[config.mk]
export PLATFORM = ihp-sg13g2
export DESIGN_NAME = source_pack_store
export DESIGN_NICKNAME = d
export VERILOG_FILES = /design/src/rtl/source_pack_store.sv
export SDC_FILE = /design/constraint.sdc
export NUM_CORES = 1
export LEC_CHECK = 0
export BUFFER_PORTS_ARGS = -buffer_cell sg13g2_buf_4
export CAP_MARGIN = 20
export CORE_UTILIZATION = 45
export DETAILED_ROUTE_END_ITERATION = 7
export PLACE_DENSITY = 0.71
export SETUP_SLACK_MARGIN = 0.15
export SLEW_MARGIN = 20
export SYNTH_ARGS = -nofsm -noshare
export SYNTH_HDL_FRONTEND = slang
export SYNTH_SLANG_ARGS = --single-unit
[constraint.sdc]
create_clock -name sys_clk -period 1.9 [get_ports sys_clk]
set_clock_uncertainty 0.2 [all_clocks]
set_input_delay 0.095 -clock sys_clk [delete_from_list [all_inputs] [get_ports sys_clk]]
set_output_delay 0.095 -clock sys_clk [all_outputs]
set_load 0.02 [all_outputs]
[src/rtl/source_pack_store.sv]
// Packs a framed IN_W-bit beat stream into WORD_W-bit words and stores whole frames
// into a ring of source RAM banks, handing each full bank to the consumer until released.
module source_pack_store #(
    parameter int IN_W    = 8,
    parameter int WORD_W  = 128,
    parameter int NUM_RAM = 4,
    parameter int FRM_AW  = 2,
    parameter int SLOT_AW = 6,
    parameter int ADDR_W  = FRM_AW + SLOT_AW
) (
    input  logic                      sys_clk,
    input  logic                      rst_n,
    input  logic [IN_W-1:0]           in_data,
    input  logic                      in_valid,
    input  logic                      in_last,
    output logic [NUM_RAM-1:0]        ram_wren,
    output logic [NUM_RAM*ADDR_W-1:0] ram_addr,
    output logic [NUM_RAM*WORD_W-1:0] ram_data,
    output logic [NUM_RAM-1:0]        bank_ready,
    input  logic [NUM_RAM-1:0]        bank_release,
    output logic                      frame_done,
    output logic [SLOT_AW:0]          frame_words,
    output logic                      frame_trunc,
    output logic [15:0]               drop_cnt
);

    localparam int BEATS  = WORD_W / IN_W;
    localparam int LANE_W = (BEATS > 1) ? $clog2(BEATS) : 1;
    localparam int BANK_W = (NUM_RAM > 1) ? $clog2(NUM_RAM) : 1;

    typedef enum logic [1:0] {S_IDLE, S_FILL, S_DROP} state_t;

    state_t              r_state, w_state_nxt;
    logic [BANK_W-1:0]   r_cur_bank;
    logic [FRM_AW-1:0]   r_slot;
    logic [SLOT_AW-1:0]  r_word_idx;
    logic [LANE_W-1:0]   r_lane;
    logic [WORD_W-1:0]   r_acc;
    logic                r_trunc;
    logic [NUM_RAM-1:0]  r_bank_ready;
    logic [NUM_RAM-1:0]  r_set_pend;
    logic [15:0]         r_drop_cnt;
    logic [NUM_RAM-1:0]  r_wren;
    logic [ADDR_W-1:0]   r_addr;
    logic [WORD_W-1:0]   r_data;
    logic                r_frame_done;
    logic [SLOT_AW:0]    r_frame_words;
    logic                r_frame_trunc;

    logic [WORD_W-1:0]   w_word;
    logic [NUM_RAM-1:0]  w_bank_oh;
    logic                w_complete;
    logic                w_pack, w_wr, w_commit, w_commit_trunc, w_drop_start, w_enter_trunc;

    assign w_bank_oh  = NUM_RAM'(1) << r_cur_bank;
    assign w_complete = (r_lane == LANE_W'(BEATS - 1)) || in_last;

    // First beat of a word lands in the top lane; later beats fill downward.
    always_comb begin
        w_word = r_acc;
        w_word[WORD_W - 1 - int'(r_lane) * IN_W -: IN_W] = in_data;
    end

    always_comb begin
        w_state_nxt    = r_state;
        w_pack         = 1'b0;
        w_wr           = 1'b0;
        w_commit       = 1'b0;
        w_commit_trunc = 1'b0;
        w_drop_start   = 1'b0;
        w_enter_trunc  = 1'b0;
        case (r_state)
            S_IDLE, S_FILL: begin
                if (in_valid) begin
                    if (r_state == S_IDLE && r_bank_ready[r_cur_bank]) begin
                        w_drop_start = 1'b1;
                        w_state_nxt  = in_last ? S_IDLE : S_DROP;
                    end else begin
                        w_pack      = 1'b1;
                        w_state_nxt = S_FILL;
                        if (w_complete) begin
                            w_wr = 1'b1;
                            if (in_last) begin
                                w_commit    = 1'b1;
                                w_state_nxt = S_IDLE;
                            end else if (&r_word_idx) begin
                                w_enter_trunc = 1'b1;
                                w_state_nxt   = S_DROP;
                            end
                        end
                    end
                end
            end
            S_DROP: begin
                if (in_valid && in_last) begin
                    w_state_nxt    = S_IDLE;
                    w_commit_trunc = r_trunc;
                end
            end
            default: w_state_nxt = S_IDLE;
        endcase
    end

    always_ff @(posedge sys_clk) begin
        if (!rst_n) begin
            r_state       <= S_IDLE;
            r_cur_bank    <= '0;
            r_slot        <= '0;
            r_word_idx    <= '0;
            r_lane        <= '0;
            r_acc         <= '0;
            r_trunc       <= 1'b0;
            r_bank_ready  <= '0;
            r_set_pend    <= '0;
            r_drop_cnt    <= '0;
            r_wren        <= '0;
            r_addr        <= '0;
            r_data        <= '0;
            r_frame_done  <= 1'b0;
            r_frame_words <= '0;
            r_frame_trunc <= 1'b0;
        end else begin
            r_state       <= w_state_nxt;
            r_wren        <= w_wr ? w_bank_oh : '0;
            r_frame_done  <= w_commit | w_commit_trunc;
            r_frame_trunc <= w_commit_trunc;
            r_set_pend    <= '0;
            // The delayed set lands one cycle after the final write and beats a same-cycle release.
            r_bank_ready  <= (r_bank_ready & ~bank_release) | r_set_pend;

            if (w_pack) begin
                if (w_complete) begin
                    r_acc  <= '0;
                    r_lane <= '0;
                end else begin
                    r_acc  <= w_word;
                    r_lane <= r_lane + LANE_W'(1);
                end
            end

            if (w_wr) begin
                r_addr     <= {r_slot, r_word_idx};
                r_data     <= w_word;
                r_word_idx <= r_word_idx + SLOT_AW'(1);
            end

            if (w_enter_trunc)
                r_trunc <= 1'b1;
            else if (w_state_nxt == S_IDLE)
                r_trunc <= 1'b0;

            if (w_commit || w_commit_trunc) begin
                r_frame_words <= w_commit ? (SLOT_AW + 1)'(r_word_idx) + (SLOT_AW + 1)'(1)
                                          : (SLOT_AW + 1)'(1 << SLOT_AW);
                r_word_idx    <= '0;
                r_slot        <= r_slot + FRM_AW'(1);
                if (&r_slot) begin
                    r_set_pend <= w_bank_oh;
                    r_cur_bank <= (r_cur_bank == BANK_W'(NUM_RAM - 1)) ? '0 : r_cur_bank + BANK_W'(1);
                end
            end

            if (w_drop_start && !(&r_drop_cnt))
                r_drop_cnt <= r_drop_cnt + 16'd1;
        end
    end

    assign ram_wren    = r_wren;
    assign ram_addr    = {NUM_RAM{r_addr}};
    assign ram_data    = {NUM_RAM{r_data}};
    assign bank_ready  = r_bank_ready;
    assign frame_done  = r_frame_done;
    assign frame_words = r_frame_words;
    assign frame_trunc = r_frame_trunc;
    assign drop_cnt    = r_drop_cnt;

endmodule

==> impl_results.html, run 1 <==
<table>
<tr><th>Metric</th><th>Value</th></tr>
<tr><th colspan="2">Yosys</th></tr>
<tr><td>Most frequently used cell type in the post-synthesis netlist</td><td>sg13g2_buf_1</td></tr>
<tr><td>Seq/Total Area, Yosys</td><td>approximately half</td></tr>
<tr><td>Flip-flop and latch count after synthesis</td><td>around 320</td></tr>
<tr><td>Post-synth cell types</td><td>34</td></tr>
<tr><td>Synthesized cell area</td><td>between 30000 and 40000 um^2</td></tr>
<tr><td>Top_reg_cell synth</td><td>sg13g2_dfrbpq_1</td></tr>
<tr><td>Synth Instances</td><td>between 1500 and 2000</td></tr>
<tr><td>Leading area contributor after synthesis</td><td>sg13g2_dfrbpq_1</td></tr>
<tr><td>Area share of the leading cell type in the synthesized netlist</td><td>48.64%</td></tr>
<tr><td>Synth cell count leaders</td><td>sg13g2_buf_1, sg13g2_dfrbpq_1, sg13g2_mux2_1</td></tr>
<tr><td>Synth top area cells</td><td>sg13g2_dfrbpq_1, sg13g2_mux2_1, sg13g2_buf_1, sg13g2_nor3_1, sg13g2_nor2_1</td></tr>
<tr><td>Mean instance size in the synthesized netlist</td><td>16.37 um^2</td></tr>
<tr><td>YS warnings</td><td>1</td></tr>
<tr><th colspan="2">Hold path</th></tr>
<tr><td>HP Start</td><td>r_set_pend[2]$_SDFF_PN0_</td></tr>
<tr><td>Hold depth</td><td>2</td></tr>
<tr><td>Tightest Hold Check Type</td><td>flip-flop to flip-flop</td></tr>
<tr><td>Endpoint with the worst hold slack</td><td>bank_ready[2]$_SDFF_PN0_</td></tr>
<tr><th colspan="2">Floorplan</th></tr>
<tr><td>Horiz. Die Dim</td><td>slightly above 300 um</td></tr>
<tr><td>Core area</td><td>70490 um^2</td></tr>
<tr><td>Die area</td><td>91070 um^2</td></tr>
<tr><td>Starting utilization of the core area</td><td>45.44%</td></tr>
<tr><td>Count of boundary I/O pins</td><td>593</td></tr>
<tr><td>Die height</td><td>301.8 um</td></tr>
<tr><td>Number of tap cells inserted</td><td>0</td></tr>
<tr><td>Cell row count</td><td>70</td></tr>
<tr><th colspan="2">Timing</th></tr>
<tr><td>Number of max-slew violations in the final report</td><td>0</td></tr>
<tr><td>Sum of negative setup slack</td><td>0 ns</td></tr>
<tr><td>Final hold vios</td><td>0</td></tr>
<tr><td>Pins over their fanout limit</td><td>0</td></tr>
<tr><td>RSZ-0062 raised after global routing</td><td>yes</td></tr>
<tr><td>Slew at the pin with the worst max-slew slack</td><td>0.3567 ns</td></tr>
<tr><td>Smallest setup slack after layout</td><td>0.2415 ns</td></tr>
<tr><td>Max Clock Freq</td><td>about 600 MHz</td></tr>
<tr><td>Count of final setup violators</td><td>0</td></tr>
<tr><td>Max-slew headroom at the worst pin</td><td>85.77%</td></tr>
<tr><td>Post-layout minimum cycle time</td><td>approximately 1.7 ns</td></tr>
<tr><td>Period Utilization, post-route</td><td>~87%</td></tr>
<tr><th colspan="2">Finish</th></tr>
<tr><td>Final Net Count</td><td>2593</td></tr>
<tr><td>Combined flip-flop and latch cell area</td><td>15590 um^2</td></tr>
<tr><td>Fraction of layout instances using a drive strength above 1</td><td>27.91%</td></tr>
<tr><td>Area Overhead vs Synth</td><td>32.27%</td></tr>
<tr><td>Multi-input combinational cell area</td><td>11680 um^2</td></tr>
<tr><td>Number of inserted diodes</td><td>0</td></tr>
<tr><td>Filler-free cell count of the finished design</td><td>between 2000 and 3000</td></tr>
<tr><td>Filler Cells Inserted</td><td>~3600</td></tr>
<tr><td>Util after Layout</td><td>60.10%</td></tr>
<tr><th colspan="2">Drt</th></tr>
<tr><td>Drt first pass iters</td><td>4</td></tr>
<tr><td>Top routing layer in use</td><td>Metal4</td></tr>
<tr><td>Starting DRT DRC Count</td><td>532</td></tr>
<tr><td>Routed Metal2 length</td><td>around 39000 um</td></tr>
<tr><td>Detail Route Antenna Nets</td><td>0</td></tr>
<tr><td>WL Metal4</td><td>875 um</td></tr>
<tr><td>Wire length reported by the detailed router</td><td>approximately 70000 um</td></tr>
<tr><td>DR WL/cell</td><td>27.98 um</td></tr>
<tr><td>Remaining DRCs</td><td>0</td></tr>
<tr><td>Metal3 wire length</td><td>32460 um</td></tr>
<tr><td>Number of vias per cell</td><td>between 5 and 6</td></tr>
<tr><td>Vias</td><td>13380</td></tr>
<tr><th colspan="2">Global routing</th></tr>
<tr><td>Global-route wire length before repair</td><td>107500 um</td></tr>
<tr><td>Grt ovf</td><td>0</td></tr>
<tr><td>Aggregate global-route resource usage</td><td>9.950%</td></tr>
<tr><td>Largest net degree at the start of global routing</td><td>9</td></tr>
<tr><td>Via count of the first global-routing pass</td><td>roughly 14000</td></tr>
<tr><td>Antenna violations before repair</td><td>0</td></tr>
<tr><th colspan="2">Clock tree</th></tr>
<tr><td>Total number of clock tree sinks</td><td>318</td></tr>
<tr><td>H-tree depth reported by CTS</td><td>3</td></tr>
<tr><td>TritonCTS clock tree</td><td>done</td></tr>
<tr><td>Total clock buffers created by CTS</td><td>49</td></tr>
<tr><td>Clock latency on the worst-skew pair</td><td>about 0.31 ns</td></tr>
<tr><td>Library cell used as clock root buffer</td><td>sg13g2_buf_8</td></tr>
<tr><td>Maximum buffer depth of the clock tree</td><td>3</td></tr>
<tr><td>Clock-pin slew on the worst setup and hold paths</td><td>0.03 ns</td></tr>
<tr><th colspan="2">Worst setup path</th></tr>
<tr><td>Kind of start point of the critical path</td><td>flip-flop</td></tr>
<tr><td>Crit path max-delay cell type</td><td>sg13g2_dfrbpq_1</td></tr>
<tr><td>Crit-path max FO</td><td>7</td></tr>
<tr><td>Longest individual stage delay on the worst path</td><td>0.23 ns</td></tr>
<tr><td>Nature of the critical path endpoint</td><td>flip-flop</td></tr>
<tr><td>Critical path cell sequence</td><td>mux2_1 -&gt; nand2_1 -&gt; buf_1 -&gt; buf_4 -&gt; nand3_1 -&gt; buf_1 -&gt; a21oi_1 -&gt; mux2_1</td></tr>
<tr><td>Reg-to-reg slack, setup</td><td>0.24 ns</td></tr>
<tr><td>Start of the worst register-to-register path</td><td>r_cur_bank[0]$_SDFFE_PN0P_</td></tr>
<tr><td>Worst r2r path cells</td><td>8</td></tr>
<tr><td>Worst EP required</td><td>1.88 ns</td></tr>
<tr><td>Worst R2R End</td><td>r_slot[1]$_SDFFE_PN0P_</td></tr>
<tr><td>Kind of critical path</td><td>flip-flop to flip-flop</td></tr>
<tr><td>Worst path arrival time</td><td>1.64 ns</td></tr>
<tr><th colspan="2">Place</th></tr>
<tr><td>HPWL after detailed placement</td><td>58450 um</td></tr>
<tr><td>Worst slack at placement</td><td>about 0.12 ns</td></tr>
<tr><td>Number of instances in the placed design</td><td>2500</td></tr>
<tr><td>Final weighted congestion in routability-driven placement</td><td>between 0.5 and 0.6</td></tr>
<tr><td>Number of buffers inserted by port buffering</td><td>592</td></tr>
<tr><th colspan="2">Power</th></tr>
<tr><td>Pwr Total</td><td>16470 uW</td></tr>
<tr><td>Pwr per Cell Area</td><td>388.7 nW/um^2</td></tr>
<tr><td>Worst vdd ir</td><td>0.02057 V</td></tr>
<tr><td>LEAKAGE</td><td>2.116 uW</td></tr>
<tr><th colspan="2">Outcome</th></tr>
<tr><td>Result of the run</td><td>complete, no violations</td></tr>
<tr><th colspan="2">Run</th></tr>
<tr><td>Max-cap check violation count</td><td>0</td></tr>
</table>
## report_power, final
| group | internal, uW | switching (uW) | total (uW) |
|---|---|---|---|
| logic | 809 | 933 | 1740 |
| clock network | 3400 | 1890 | 5290 |
| registers | 9280 | 152 | 9430 |
## final cells by class
cell class,count,share of cell area [%]
Sequential cell,318,36.79
Clock buffer,49,4.784
Inverter,20,0.2570
Timing Repair Buffer,824,25.14
Clock inverter,1,0.01713
Multi-Input combinational cell,1046,27.56
Tie cell,318,5.448
## layer usage
| layer | vias to the layer above | GRT usage, % |
|---|---|---|
| Metal2 | 6082 | 24.38 |
| Metal5 | - | 0 |
| Metal4 | 0 | 0 |
| Metal3 | 124 | 16.17 |
| Metal1 | 7171 | - |
## worst max path at each step
| stage | endpoint | from |
|---|---|---|
| 6_report | r_slot[1]$_SDFFE_PN0P_ | r_cur_bank[0]$_SDFFE_PN0P_ |
| 5_1_grt | r_data[76]$_SDFFE_PN0P_ | r_lane[1]$_SDFFE_PN0P_ |
| 2_1_floorplan | r_acc[104]$_SDFFE_PN0P_ | r_lane[2]$_SDFFE_PN0P_ |
| 3_3_place_gp | r_acc[101]$_SDFFE_PN0P_ | r_cur_bank[0]$_SDFFE_PN0P_ |
| 4_1_cts | r_acc[62]$_SDFFE_PN0P_ | r_lane[3]$_SDFFE_PN0P_ |
| 3_5_place_dp | r_acc[8]$_SDFFE_PN0P_ | r_cur_bank[0]$_SDFFE_PN0P_ |
## cell families after synthesis
kind of cell	synth area share, %
AO/OA/AOI/OAI	1.994
XOR/XNOR	0.3626
buffers and inverters	15.01
flip-flops	48.64
multiplexers	14.22
other	0.02266
AND/OR/NAND/NOR	19.75
## sequential cells by signal (all words and copies together) (netlist names)
register	cells
frame_trunc	1
r_acc	128
r_lane	4
frame_words	7
r_slot	2
bank_ready	4
r_cur_bank	2
r_addr	8
ram_wren	4
frame_done	1
r_trunc	1
r_word_idx	6
r_state	2
r_set_pend	4
drop_cnt	16
r_data	128
## through the flow
step	cell area, um^2	hold WS, ns
after detailed placement	39860	0.05827
after floorplan	34330	0.04279
after global routing	42360	0.08211
after CTS	42200	0.06974
after global placement	39860	0.05536
final	42360	0.06640
## cell usage in the layout (no fill, tap or decap), types with 12 or more instances in the layout
cell type	Yosys	final
sg13g2_tiehi	1	318
sg13g2_buf_16	1	40
sg13g2_buf_2	54	45
sg13g2_dlygate4sd3_1	0	15
sg13g2_nand2b_1	12	12
sg13g2_and2_1	128	127
sg13g2_buf_1	478	158
sg13g2_inv_1	20	20
sg13g2_a21oi_1	44	44
sg13g2_nand3_1	40	40
sg13g2_nand2_1	37	37
sg13g2_dfrbpq_1	318	313
sg13g2_nand4_1	25	25
sg13g2_buf_8	14	15
sg13g2_mux2_1	251	251
sg13g2_nor2_1	171	169
sg13g2_nor2b_1	130	130
sg13g2_o21ai_1	13	13
sg13g2_buf_4	25	600
sg13g2_nor3_1	144	140
## repair_timing
item | 4_1_cts | 5_1_grt
setup buffers | 5 | 6
endpoints found under the setup margin | 58 | 224
hold buffers | 15 | 0
pin swaps | 2 | 3
resized for setup | 8 | 39
hold endpoints to repair | 67 | 0
## critical path: cells and delay by family, from the launching register on
family / cells / cell delay (ns)
AOI/OAI and AO/OA: 1 / 0.12
DFF: 1 / 0.23
muxes: 2 / 0.38
buffers and inverters: 3 / 0.43
and+or+nand+nor: 2 / 0.18
No activity file was read; power rests on OpenSTA's default activity.
==> run 2: changes to the inputs <==
==> constraint.sdc (replaced) <==
create_clock -name sys_clk -period 2.1 [get_ports sys_clk]
set_clock_uncertainty 0.2 [all_clocks]
set_input_delay 0.105 -clock sys_clk [delete_from_list [all_inputs] [get_ports sys_clk]]
set_output_delay 0.105 -clock sys_clk [all_outputs]
set_load 0.02 [all_outputs]
==> impl_results.html, run 2 (same netlist as run 1, synthesis figures left out) <==
<table>
<tr><th>Metric</th><th>Value</th></tr>
<tr><th colspan="2">Outcome</th></tr>
<tr><td>Result of the run</td><td>complete, no violations</td></tr>
<tr><th colspan="2">Worst setup path</th></tr>
<tr><td>Worst r2r path cells</td><td>8</td></tr>
<tr><td>Worst path arrival time</td><td>1.85 ns</td></tr>
<tr><td>Worst EP required</td><td>2.09 ns</td></tr>
<tr><td>Start of the worst register-to-register path</td><td>r_cur_bank[0]$_SDFFE_PN0P_</td></tr>
<tr><td>Nature of the critical path endpoint</td><td>flip-flop</td></tr>
<tr><td>Kind of critical path</td><td>flip-flop to flip-flop</td></tr>
<tr><td>Source of the critical timing path</td><td>r_cur_bank[0]$_SDFFE_PN0P_</td></tr>
<tr><td>Kind of start point of the critical path</td><td>flip-flop</td></tr>
<tr><td>Reg-to-reg slack, setup</td><td>0.24 ns</td></tr>
<tr><td>Worst R2R End</td><td>r_state[0]$_SDFF_PN0_</td></tr>
<tr><td>Crit-path max FO</td><td>7</td></tr>
<tr><td>Timing endpoint of the critical path</td><td>r_state[0]$_SDFF_PN0_</td></tr>
<tr><th colspan="2">Timing</th></tr>
<tr><td>Post-layout minimum cycle time</td><td>1.859 ns</td></tr>
<tr><td>Final hold vios</td><td>0</td></tr>
<tr><td>Pins over their fanout limit</td><td>0</td></tr>
<tr><td>RSZ-0062 raised after global routing</td><td>no</td></tr>
<tr><td>Sum of negative setup slack</td><td>0 ns</td></tr>
<tr><td>WHS</td><td>roughly 0.069 ns</td></tr>
<tr><td>Number of max-slew violations in the final report</td><td>0</td></tr>
<tr><td>Max-slew headroom at the worst pin</td><td>80.31%</td></tr>
<tr><td>Slew at the pin with the worst max-slew slack</td><td>0.4936 ns</td></tr>
<tr><td>Max Clock Freq</td><td>537.9 MHz</td></tr>
<tr><td>Period Utilization, post-route</td><td>88.52%</td></tr>
<tr><td>Count of final setup violators</td><td>0</td></tr>
<tr><th colspan="2">Drt</th></tr>
<tr><td>Vias</td><td>13290</td></tr>
<tr><td>Wire length reported by the detailed router</td><td>about 72000 um</td></tr>
<tr><td>Detail Route Antenna Nets</td><td>0</td></tr>
<tr><td>Drt first pass iters</td><td>7</td></tr>
<tr><td>Number of vias per cell</td><td>between 5 and 6</td></tr>
<tr><td>DR WL/cell</td><td>28.03 um</td></tr>
<tr><td>Starting DRT DRC Count</td><td>~670</td></tr>
<tr><td>Remaining DRCs</td><td>0</td></tr>
<tr><th colspan="2">Floorplan</th></tr>
<tr><td>Die height</td><td>301.8 um</td></tr>
<tr><td>Horiz. Die Dim</td><td>301.8 um</td></tr>
<tr><td>Die area</td><td>91070 um^2</td></tr>
<tr><td>Core area</td><td>70490 um^2</td></tr>
<tr><td>Cell row count</td><td>70</td></tr>
<tr><td>Number of tap cells inserted</td><td>0</td></tr>
<tr><td>Starting utilization of the core area</td><td>a little under half</td></tr>
<tr><td>Count of boundary I/O pins</td><td>593</td></tr>
<tr><th colspan="2">Finish</th></tr>
<tr><td>Number of inserted diodes</td><td>0</td></tr>
<tr><td>Commonest non-fill, non-tap cells in the layout</td><td>sg13g2_buf_4, sg13g2_dfrbpq_1, sg13g2_tiehi, sg13g2_mux2_1, sg13g2_buf_1</td></tr>
<tr><td>Most frequent standard cell in the layout excluding fill and tap cells</td><td>sg13g2_buf_4</td></tr>
<tr><td>Final non-filler cell area</td><td>42090 um^2</td></tr>
<tr><td>Fraction of layout instances using a drive strength above 1</td><td>25.96%</td></tr>
<tr><td>Area Overhead vs Synth</td><td>31.42%</td></tr>
<tr><td>Util after Layout</td><td>59.71%</td></tr>
<tr><td>Final Net Count</td><td>2579</td></tr>
<tr><th colspan="2">Hold path</th></tr>
<tr><td>Tightest Hold Check Type</td><td>flip-flop to flip-flop</td></tr>
<tr><th colspan="2">Place</th></tr>
<tr><td>HPWL after detailed placement</td><td>58390 um</td></tr>
<tr><td>Placed instance area</td><td>between 30000 and 40000 um^2</td></tr>
<tr><td>Number of buffers inserted by port buffering</td><td>592</td></tr>
<tr><td>Final weighted congestion in routability-driven placement</td><td>0.5856</td></tr>
<tr><th colspan="2">Global routing</th></tr>
<tr><td>Global-route wire length before repair</td><td>106700 um</td></tr>
<tr><td>Via count of the first global-routing pass</td><td>14340</td></tr>
<tr><td>Largest net degree at the start of global routing</td><td>9</td></tr>
<tr><td>Grt ovf</td><td>0</td></tr>
<tr><td>Antenna violations before repair</td><td>0</td></tr>
<tr><td>Aggregate global-route resource usage</td><td>9.875%</td></tr>
<tr><th colspan="2">Clock tree</th></tr>
<tr><td>TritonCTS clock tree</td><td>done</td></tr>
<tr><td>Total clock buffers created by CTS</td><td>49</td></tr>
<tr><td>Maximum buffer depth of the clock tree</td><td>3</td></tr>
<tr><td>Clock latency on the worst-skew pair</td><td>~0.31 ns</td></tr>
<tr><td>H-tree depth reported by CTS</td><td>3</td></tr>
<tr><td>Clock-pin slew on the worst setup and hold paths</td><td>0.03 ns</td></tr>
<tr><td>Total number of clock tree sinks</td><td>318</td></tr>
<tr><td>Library cell used as clock root buffer</td><td>sg13g2_buf_8</td></tr>
<tr><th colspan="2">Power</th></tr>
<tr><td>Pwr Total</td><td>between 10000 and 15000 uW</td></tr>
<tr><td>Worst vdd ir</td><td>0.007384 V</td></tr>
<tr><td>LEAKAGE</td><td>about 2.1 uW</td></tr>
<tr><td>Pwr per Cell Area</td><td>between 300 and 400 nW/um^2</td></tr>
<tr><th colspan="2">Run</th></tr>
<tr><td>Max-cap check violation count</td><td>0</td></tr>
</table>
[run 2: changes by cell type in the layout (fill, tap and decap cells not counted), sizes merged]
cell         delta
buf            -15
dlygate4sd3     +1
[run 2: repair_timing]
action | CTS | global route
gates resized for setup | 0 | 6
hold endpoints to repair | 47 | 0
setup buffers | 0 | 1
hold buffers | 16 | 0
endpoints found under the setup margin | 0 | 132
[run 2: cell type report]
type                       instances  area [um^2]
fill                            3612        28400
multi-input combinational       1046        11650
clock inverter                     1        7.258
inverter                          20        108.9
tie                              318         2308
timing repair buffer             810        10420
sequential                       318        15580
clock buffer                      49         2027
[run 2: how the worst min path moves through the flow]
stage                                  start                        to  slack, ns  cells after the start
CTS                 r_set_pend[2]$_SDFF_PN0_  bank_ready[2]$_SDFF_PN0_       0.07                      2
floorplan           r_set_pend[0]$_SDFF_PN0_  bank_ready[0]$_SDFF_PN0_       0.05                      2
detailed placement  r_set_pend[2]$_SDFF_PN0_  bank_ready[2]$_SDFF_PN0_       0.06                      2
global placement    r_set_pend[0]$_SDFF_PN0_  bank_ready[0]$_SDFF_PN0_       0.06                      2
global route        r_set_pend[2]$_SDFF_PN0_  bank_ready[2]$_SDFF_PN0_       0.08                      2
finish              r_set_pend[2]$_SDFF_PN0_  bank_ready[2]$_SDFF_PN0_       0.07                      2
[run 2: worst max-delay path: stages, from the launching register on]
cell and delay [ns]:
sg13g2_dfrbpq_1 0.20, sg13g2_mux2_1 0.20, sg13g2_nand2_2 0.09, sg13g2_buf_2 0.12
sg13g2_buf_1 0.12, sg13g2_nand2_2 0.12, sg13g2_or4_1 0.22, sg13g2_o21ai_1 0.06
sg13g2_dlygate4sd3_1 0.41
[run 2: routing by layer]
metal	GRT usage, %	routed length, um	up-vias
Metal1	-	-	7141
Metal3	16.09	32310	104
Metal2	24.13	39080	6048
Metal4	0.01404	432	0
Metal5	0	0	-
[run 2: where the power goes]
part           internal, uW  switching [uW]  total, uW
logic                   718             840       1560
registers              8390             139       8530
clock network          3080            1740       4810
total                 12200            2720      14900
[run 2: per-stage QoR]
step           worst slack (ns)  std cells
2_1_floorplan            0.6138       2274
3_3_place_gp             0.3101       2495
3_5_place_dp             0.2403       2495
4_1_cts                  0.1814       2561
5_1_grt                  0.1522       2562
6_report                 0.2410       2562
==> run 3: changes to the inputs <==
--- a/config.mk
+++ b/config.mk
@@ -9,7 +9,7 @@
 export CAP_MARGIN = 20
 export CORE_UTILIZATION = 45
 export DETAILED_ROUTE_END_ITERATION = 7
-export PLACE_DENSITY = 0.71
+export PLACE_DENSITY = 0.74
 export SETUP_SLACK_MARGIN = 0.15
 export SLEW_MARGIN = 20
 export SYNTH_ARGS = -nofsm -noshare
==> constraint.sdc (replaced) <==
create_clock -name sys_clk -period 1.5 [get_ports sys_clk]
set_clock_uncertainty 0.2 [all_clocks]
set_input_delay 0.075 -clock sys_clk [delete_from_list [all_inputs] [get_ports sys_clk]]
set_output_delay 0.075 -clock sys_clk [all_outputs]
set_load 0.02 [all_outputs]
==> impl_results.html, run 3 (same netlist as run 1, synthesis figures left out) <==
<table>
<tr><th>Metric</th><th>Value</th></tr>
<tr><th colspan="2">Finish</th></tr>
<tr><td>Util after Layout</td><td>69.21%</td></tr>
<tr><td>Final Net Count</td><td>between 2000 and 3000</td></tr>
<tr><td>Fraction of layout instances using a drive strength above 1</td><td>about 44%</td></tr>
<tr><td>Number of inserted diodes</td><td>0</td></tr>
<tr><td>Area Overhead vs Synth</td><td>52.32%</td></tr>
<tr><td>Commonest non-fill, non-tap cells in the layout</td><td>sg13g2_buf_4, sg13g2_tiehi, sg13g2_dfrbpq_1, sg13g2_mux2_1</td></tr>
<tr><td>Most frequent standard cell in the layout excluding fill and tap cells</td><td>sg13g2_buf_4</td></tr>
<tr><th colspan="2">Clock tree</th></tr>
<tr><td>Total number of clock tree sinks</td><td>318</td></tr>
<tr><td>Library cell used as clock root buffer</td><td>sg13g2_buf_8</td></tr>
<tr><td>Total clock buffers created by CTS</td><td>49</td></tr>
<tr><td>H-tree depth reported by CTS</td><td>3</td></tr>
<tr><td>Clock latency on the worst-skew pair</td><td>0.31 ns</td></tr>
<tr><td>Clock-pin slew on the worst setup and hold paths</td><td>approximately 0.030 ns</td></tr>
<tr><td>Maximum buffer depth of the clock tree</td><td>3</td></tr>
<tr><td>TritonCTS clock tree</td><td>done</td></tr>
<tr><th colspan="2">Drt</th></tr>
<tr><td>DR WL/cell</td><td>29.76 um</td></tr>
<tr><td>Starting DRT DRC Count</td><td>slightly below 700</td></tr>
<tr><td>Vias</td><td>14130</td></tr>
<tr><td>Wire length reported by the detailed router</td><td>80120 um</td></tr>
<tr><td>Remaining DRCs</td><td>0</td></tr>
<tr><td>Drt first pass iters</td><td>5</td></tr>
<tr><td>Detail Route Antenna Nets</td><td>0</td></tr>
<tr><td>Number of vias per cell</td><td>5.249</td></tr>
<tr><th colspan="2">Worst setup path</th></tr>
<tr><td>Nature of the critical path endpoint</td><td>flip-flop</td></tr>
<tr><td>Worst path arrival time</td><td>between 1.5 and 2 ns</td></tr>
<tr><td>Kind of critical path</td><td>flip-flop to flip-flop</td></tr>
<tr><td>Kind of start point of the critical path</td><td>flip-flop</td></tr>
<tr><td>Crit-path max FO</td><td>7</td></tr>
<tr><td>Worst EP required</td><td>1.49 ns</td></tr>
<tr><th colspan="2">Global routing</th></tr>
<tr><td>Largest net degree at the start of global routing</td><td>9</td></tr>
<tr><td>Antenna violations before repair</td><td>0</td></tr>
<tr><td>Via count of the first global-routing pass</td><td>14930</td></tr>
<tr><td>Grt ovf</td><td>0</td></tr>
<tr><td>Global-route wire length before repair</td><td>114600 um</td></tr>
<tr><td>Aggregate global-route resource usage</td><td>10.64%</td></tr>
<tr><th colspan="2">Floorplan</th></tr>
<tr><td>Die area</td><td>~91000 um^2</td></tr>
<tr><td>Horiz. Die Dim</td><td>301.8 um</td></tr>
<tr><td>Count of boundary I/O pins</td><td>~590</td></tr>
<tr><td>Starting utilization of the core area</td><td>45.44%</td></tr>
<tr><td>Die height</td><td>301.8 um</td></tr>
<tr><td>Cell row count</td><td>70</td></tr>
<tr><td>Number of tap cells inserted</td><td>0</td></tr>
<tr><td>Core area</td><td>70490 um^2</td></tr>
<tr><th colspan="2">Timing</th></tr>
<tr><td>Final hold vios</td><td>0</td></tr>
<tr><td>Number of max-slew violations in the final report</td><td>0</td></tr>
<tr><td>Max-slew headroom at the worst pin</td><td>between 90 and 100%</td></tr>
<tr><td>Count of final setup violators</td><td>195</td></tr>
<tr><td>WHS</td><td>0.07022 ns</td></tr>
<tr><td>Post-layout minimum cycle time</td><td>1.583 ns</td></tr>
<tr><td>Pins over their fanout limit</td><td>0</td></tr>
<tr><td>RSZ-0062 raised after global routing</td><td>yes</td></tr>
<tr><td>Period Utilization, post-route</td><td>105.5%</td></tr>
<tr><td>Smallest setup slack after layout</td><td>-0.08304 ns</td></tr>
<tr><td>Max Clock Freq</td><td>approximately 630 MHz</td></tr>
<tr><td>Slew at the pin with the worst max-slew slack</td><td>between 0.2 and 0.25 ns</td></tr>
<tr><th colspan="2">Place</th></tr>
<tr><td>HPWL after detailed placement</td><td>59030 um</td></tr>
<tr><td>Final weighted congestion in routability-driven placement</td><td>0.5917</td></tr>
<tr><td>Number of buffers inserted by port buffering</td><td>592</td></tr>
<tr><th colspan="2">Power</th></tr>
<tr><td>LEAKAGE</td><td>roughly 1.9 uW</td></tr>
<tr><td>Pwr Total</td><td>21680 uW</td></tr>
<tr><td>Worst vdd ir</td><td>around 0.008 V</td></tr>
<tr><td>Pwr per Cell Area</td><td>~440 nW/um^2</td></tr>
<tr><th colspan="2">Outcome</th></tr>
<tr><td>Failing checks</td><td>setup timing</td></tr>
<tr><td>Result of the run</td><td>finished with violations</td></tr>
<tr><th colspan="2">Run</th></tr>
<tr><td>Max-cap check violation count</td><td>0</td></tr>
<tr><th colspan="2">Hold path</th></tr>
<tr><td>Tightest Hold Check Type</td><td>flip-flop to flip-flop</td></tr>
</table>
## run 3: cell count changes in the layout (fill, tap and decap cells not counted), moves of 25 or more
cell / before / now
sg13g2_nor2b_1: 130 / 52
sg13g2_buf_2: 9 / 51
sg13g2_buf_1: 187 / 126
sg13g2_nor3_1: 144 / 19
sg13g2_buf_8: 13 / 57
sg13g2_a21oi_2: 2 / 30
sg13g2_nor3_2: 1 / 126
sg13g2_buf_4: 594 / 619
sg13g2_nor2_1: 170 / 91
sg13g2_nor2_2: 1 / 80
sg13g2_nor2b_2: 0 / 78
sg13g2_a21oi_1: 44 / 16
sg13g2_buf_16: 40 / 120
## run 3: power by group
part	switching, uW	total [uW]	internal, uW
logic	1380	2940	1560
registers	209	12000	11800
clock network	2470	6770	4310
total	4060	21700	17600
## run 3: metrics by stage
step / TNS, ns / worst slack, ns / std cells / area (um^2)
6_report: -6.507 / -0.08304 / 2692 / 48780
5_1_grt: -29.29 / -0.1902 / 2692 / 48780
4_1_cts: -1.819 / -0.05717 / 2667 / 46970
3_5_place_dp: -7.999 / -0.1349 / 2552 / 41040
3_3_place_gp: -1.814 / -0.06056 / 2551 / 41030
2_1_floorplan: 0 / 0.01806 / 2274 / 34440
## run 3: path summary, 6_finish.rpt
kind | start | end | slack [ns] | cells after the start
setup / recovery | r_state[1]$_SDFF_PN0_ | r_addr[7]$_SDFFE_PN0P_ | -0.08 | 10
setup reg to reg | r_state[1]$_SDFF_PN0_ | r_addr[7]$_SDFFE_PN0P_ | -0.08 | 10
hold / removal | r_acc[2]$_SDFFE_PN0P_ | r_acc[2]$_SDFFE_PN0P_ | 0.07 | 1
hold reg to reg | r_acc[2]$_SDFFE_PN0P_ | r_acc[2]$_SDFFE_PN0P_ | 0.07 | 1
## run 3: critical path: stages (launching register included)
cell and delay, ns:
sg13g2_dfrbpq_2 0.21, sg13g2_nand2b_1 0.18, sg13g2_a21oi_2 0.10, sg13g2_nand3_1 0.09
sg13g2_buf_4 0.11, sg13g2_buf_8 0.08, sg13g2_buf_16 0.09, sg13g2_buf_16 0.09
sg13g2_buf_16 0.07, sg13g2_mux2_1 0.14, sg13g2_and2_1 0.09
## run 3: cell type report
| class | count | area [um^2] |
|---|---|---|
| timing repair buffer | 940 | 15380 |
| multi-input combinational | 1046 | 13350 |
| inverter | 20 | 108.9 |
| clock inverter | 1 | 7.258 |
| tie | 318 | 2308 |
| sequential | 318 | 15600 |
| fill | 2998 | 21710 |
| clock buffer | 49 | 2027 |
## run 3: per-layer routing
layer | wire length, um | vias up | global-route usage [%]
Metal2 | 45600 | 6516 | 27.25
Metal3 | 33280 | 181 | 16.33
Metal1 | - | 7431 | -
Metal5 | 37 | - | 0
Metal4 | 1205 | 2 | 0.02339
## run 3: what timing repair did
action / in CTS / in global routing
hold buffers: 16 / 0
pin swaps: 223 / 104
gates resized for setup: 393 / 218
setup buffers: 49 / 25
endpoints found under the hold margin: 62 / 0
endpoints found under the setup margin: 310 / 313
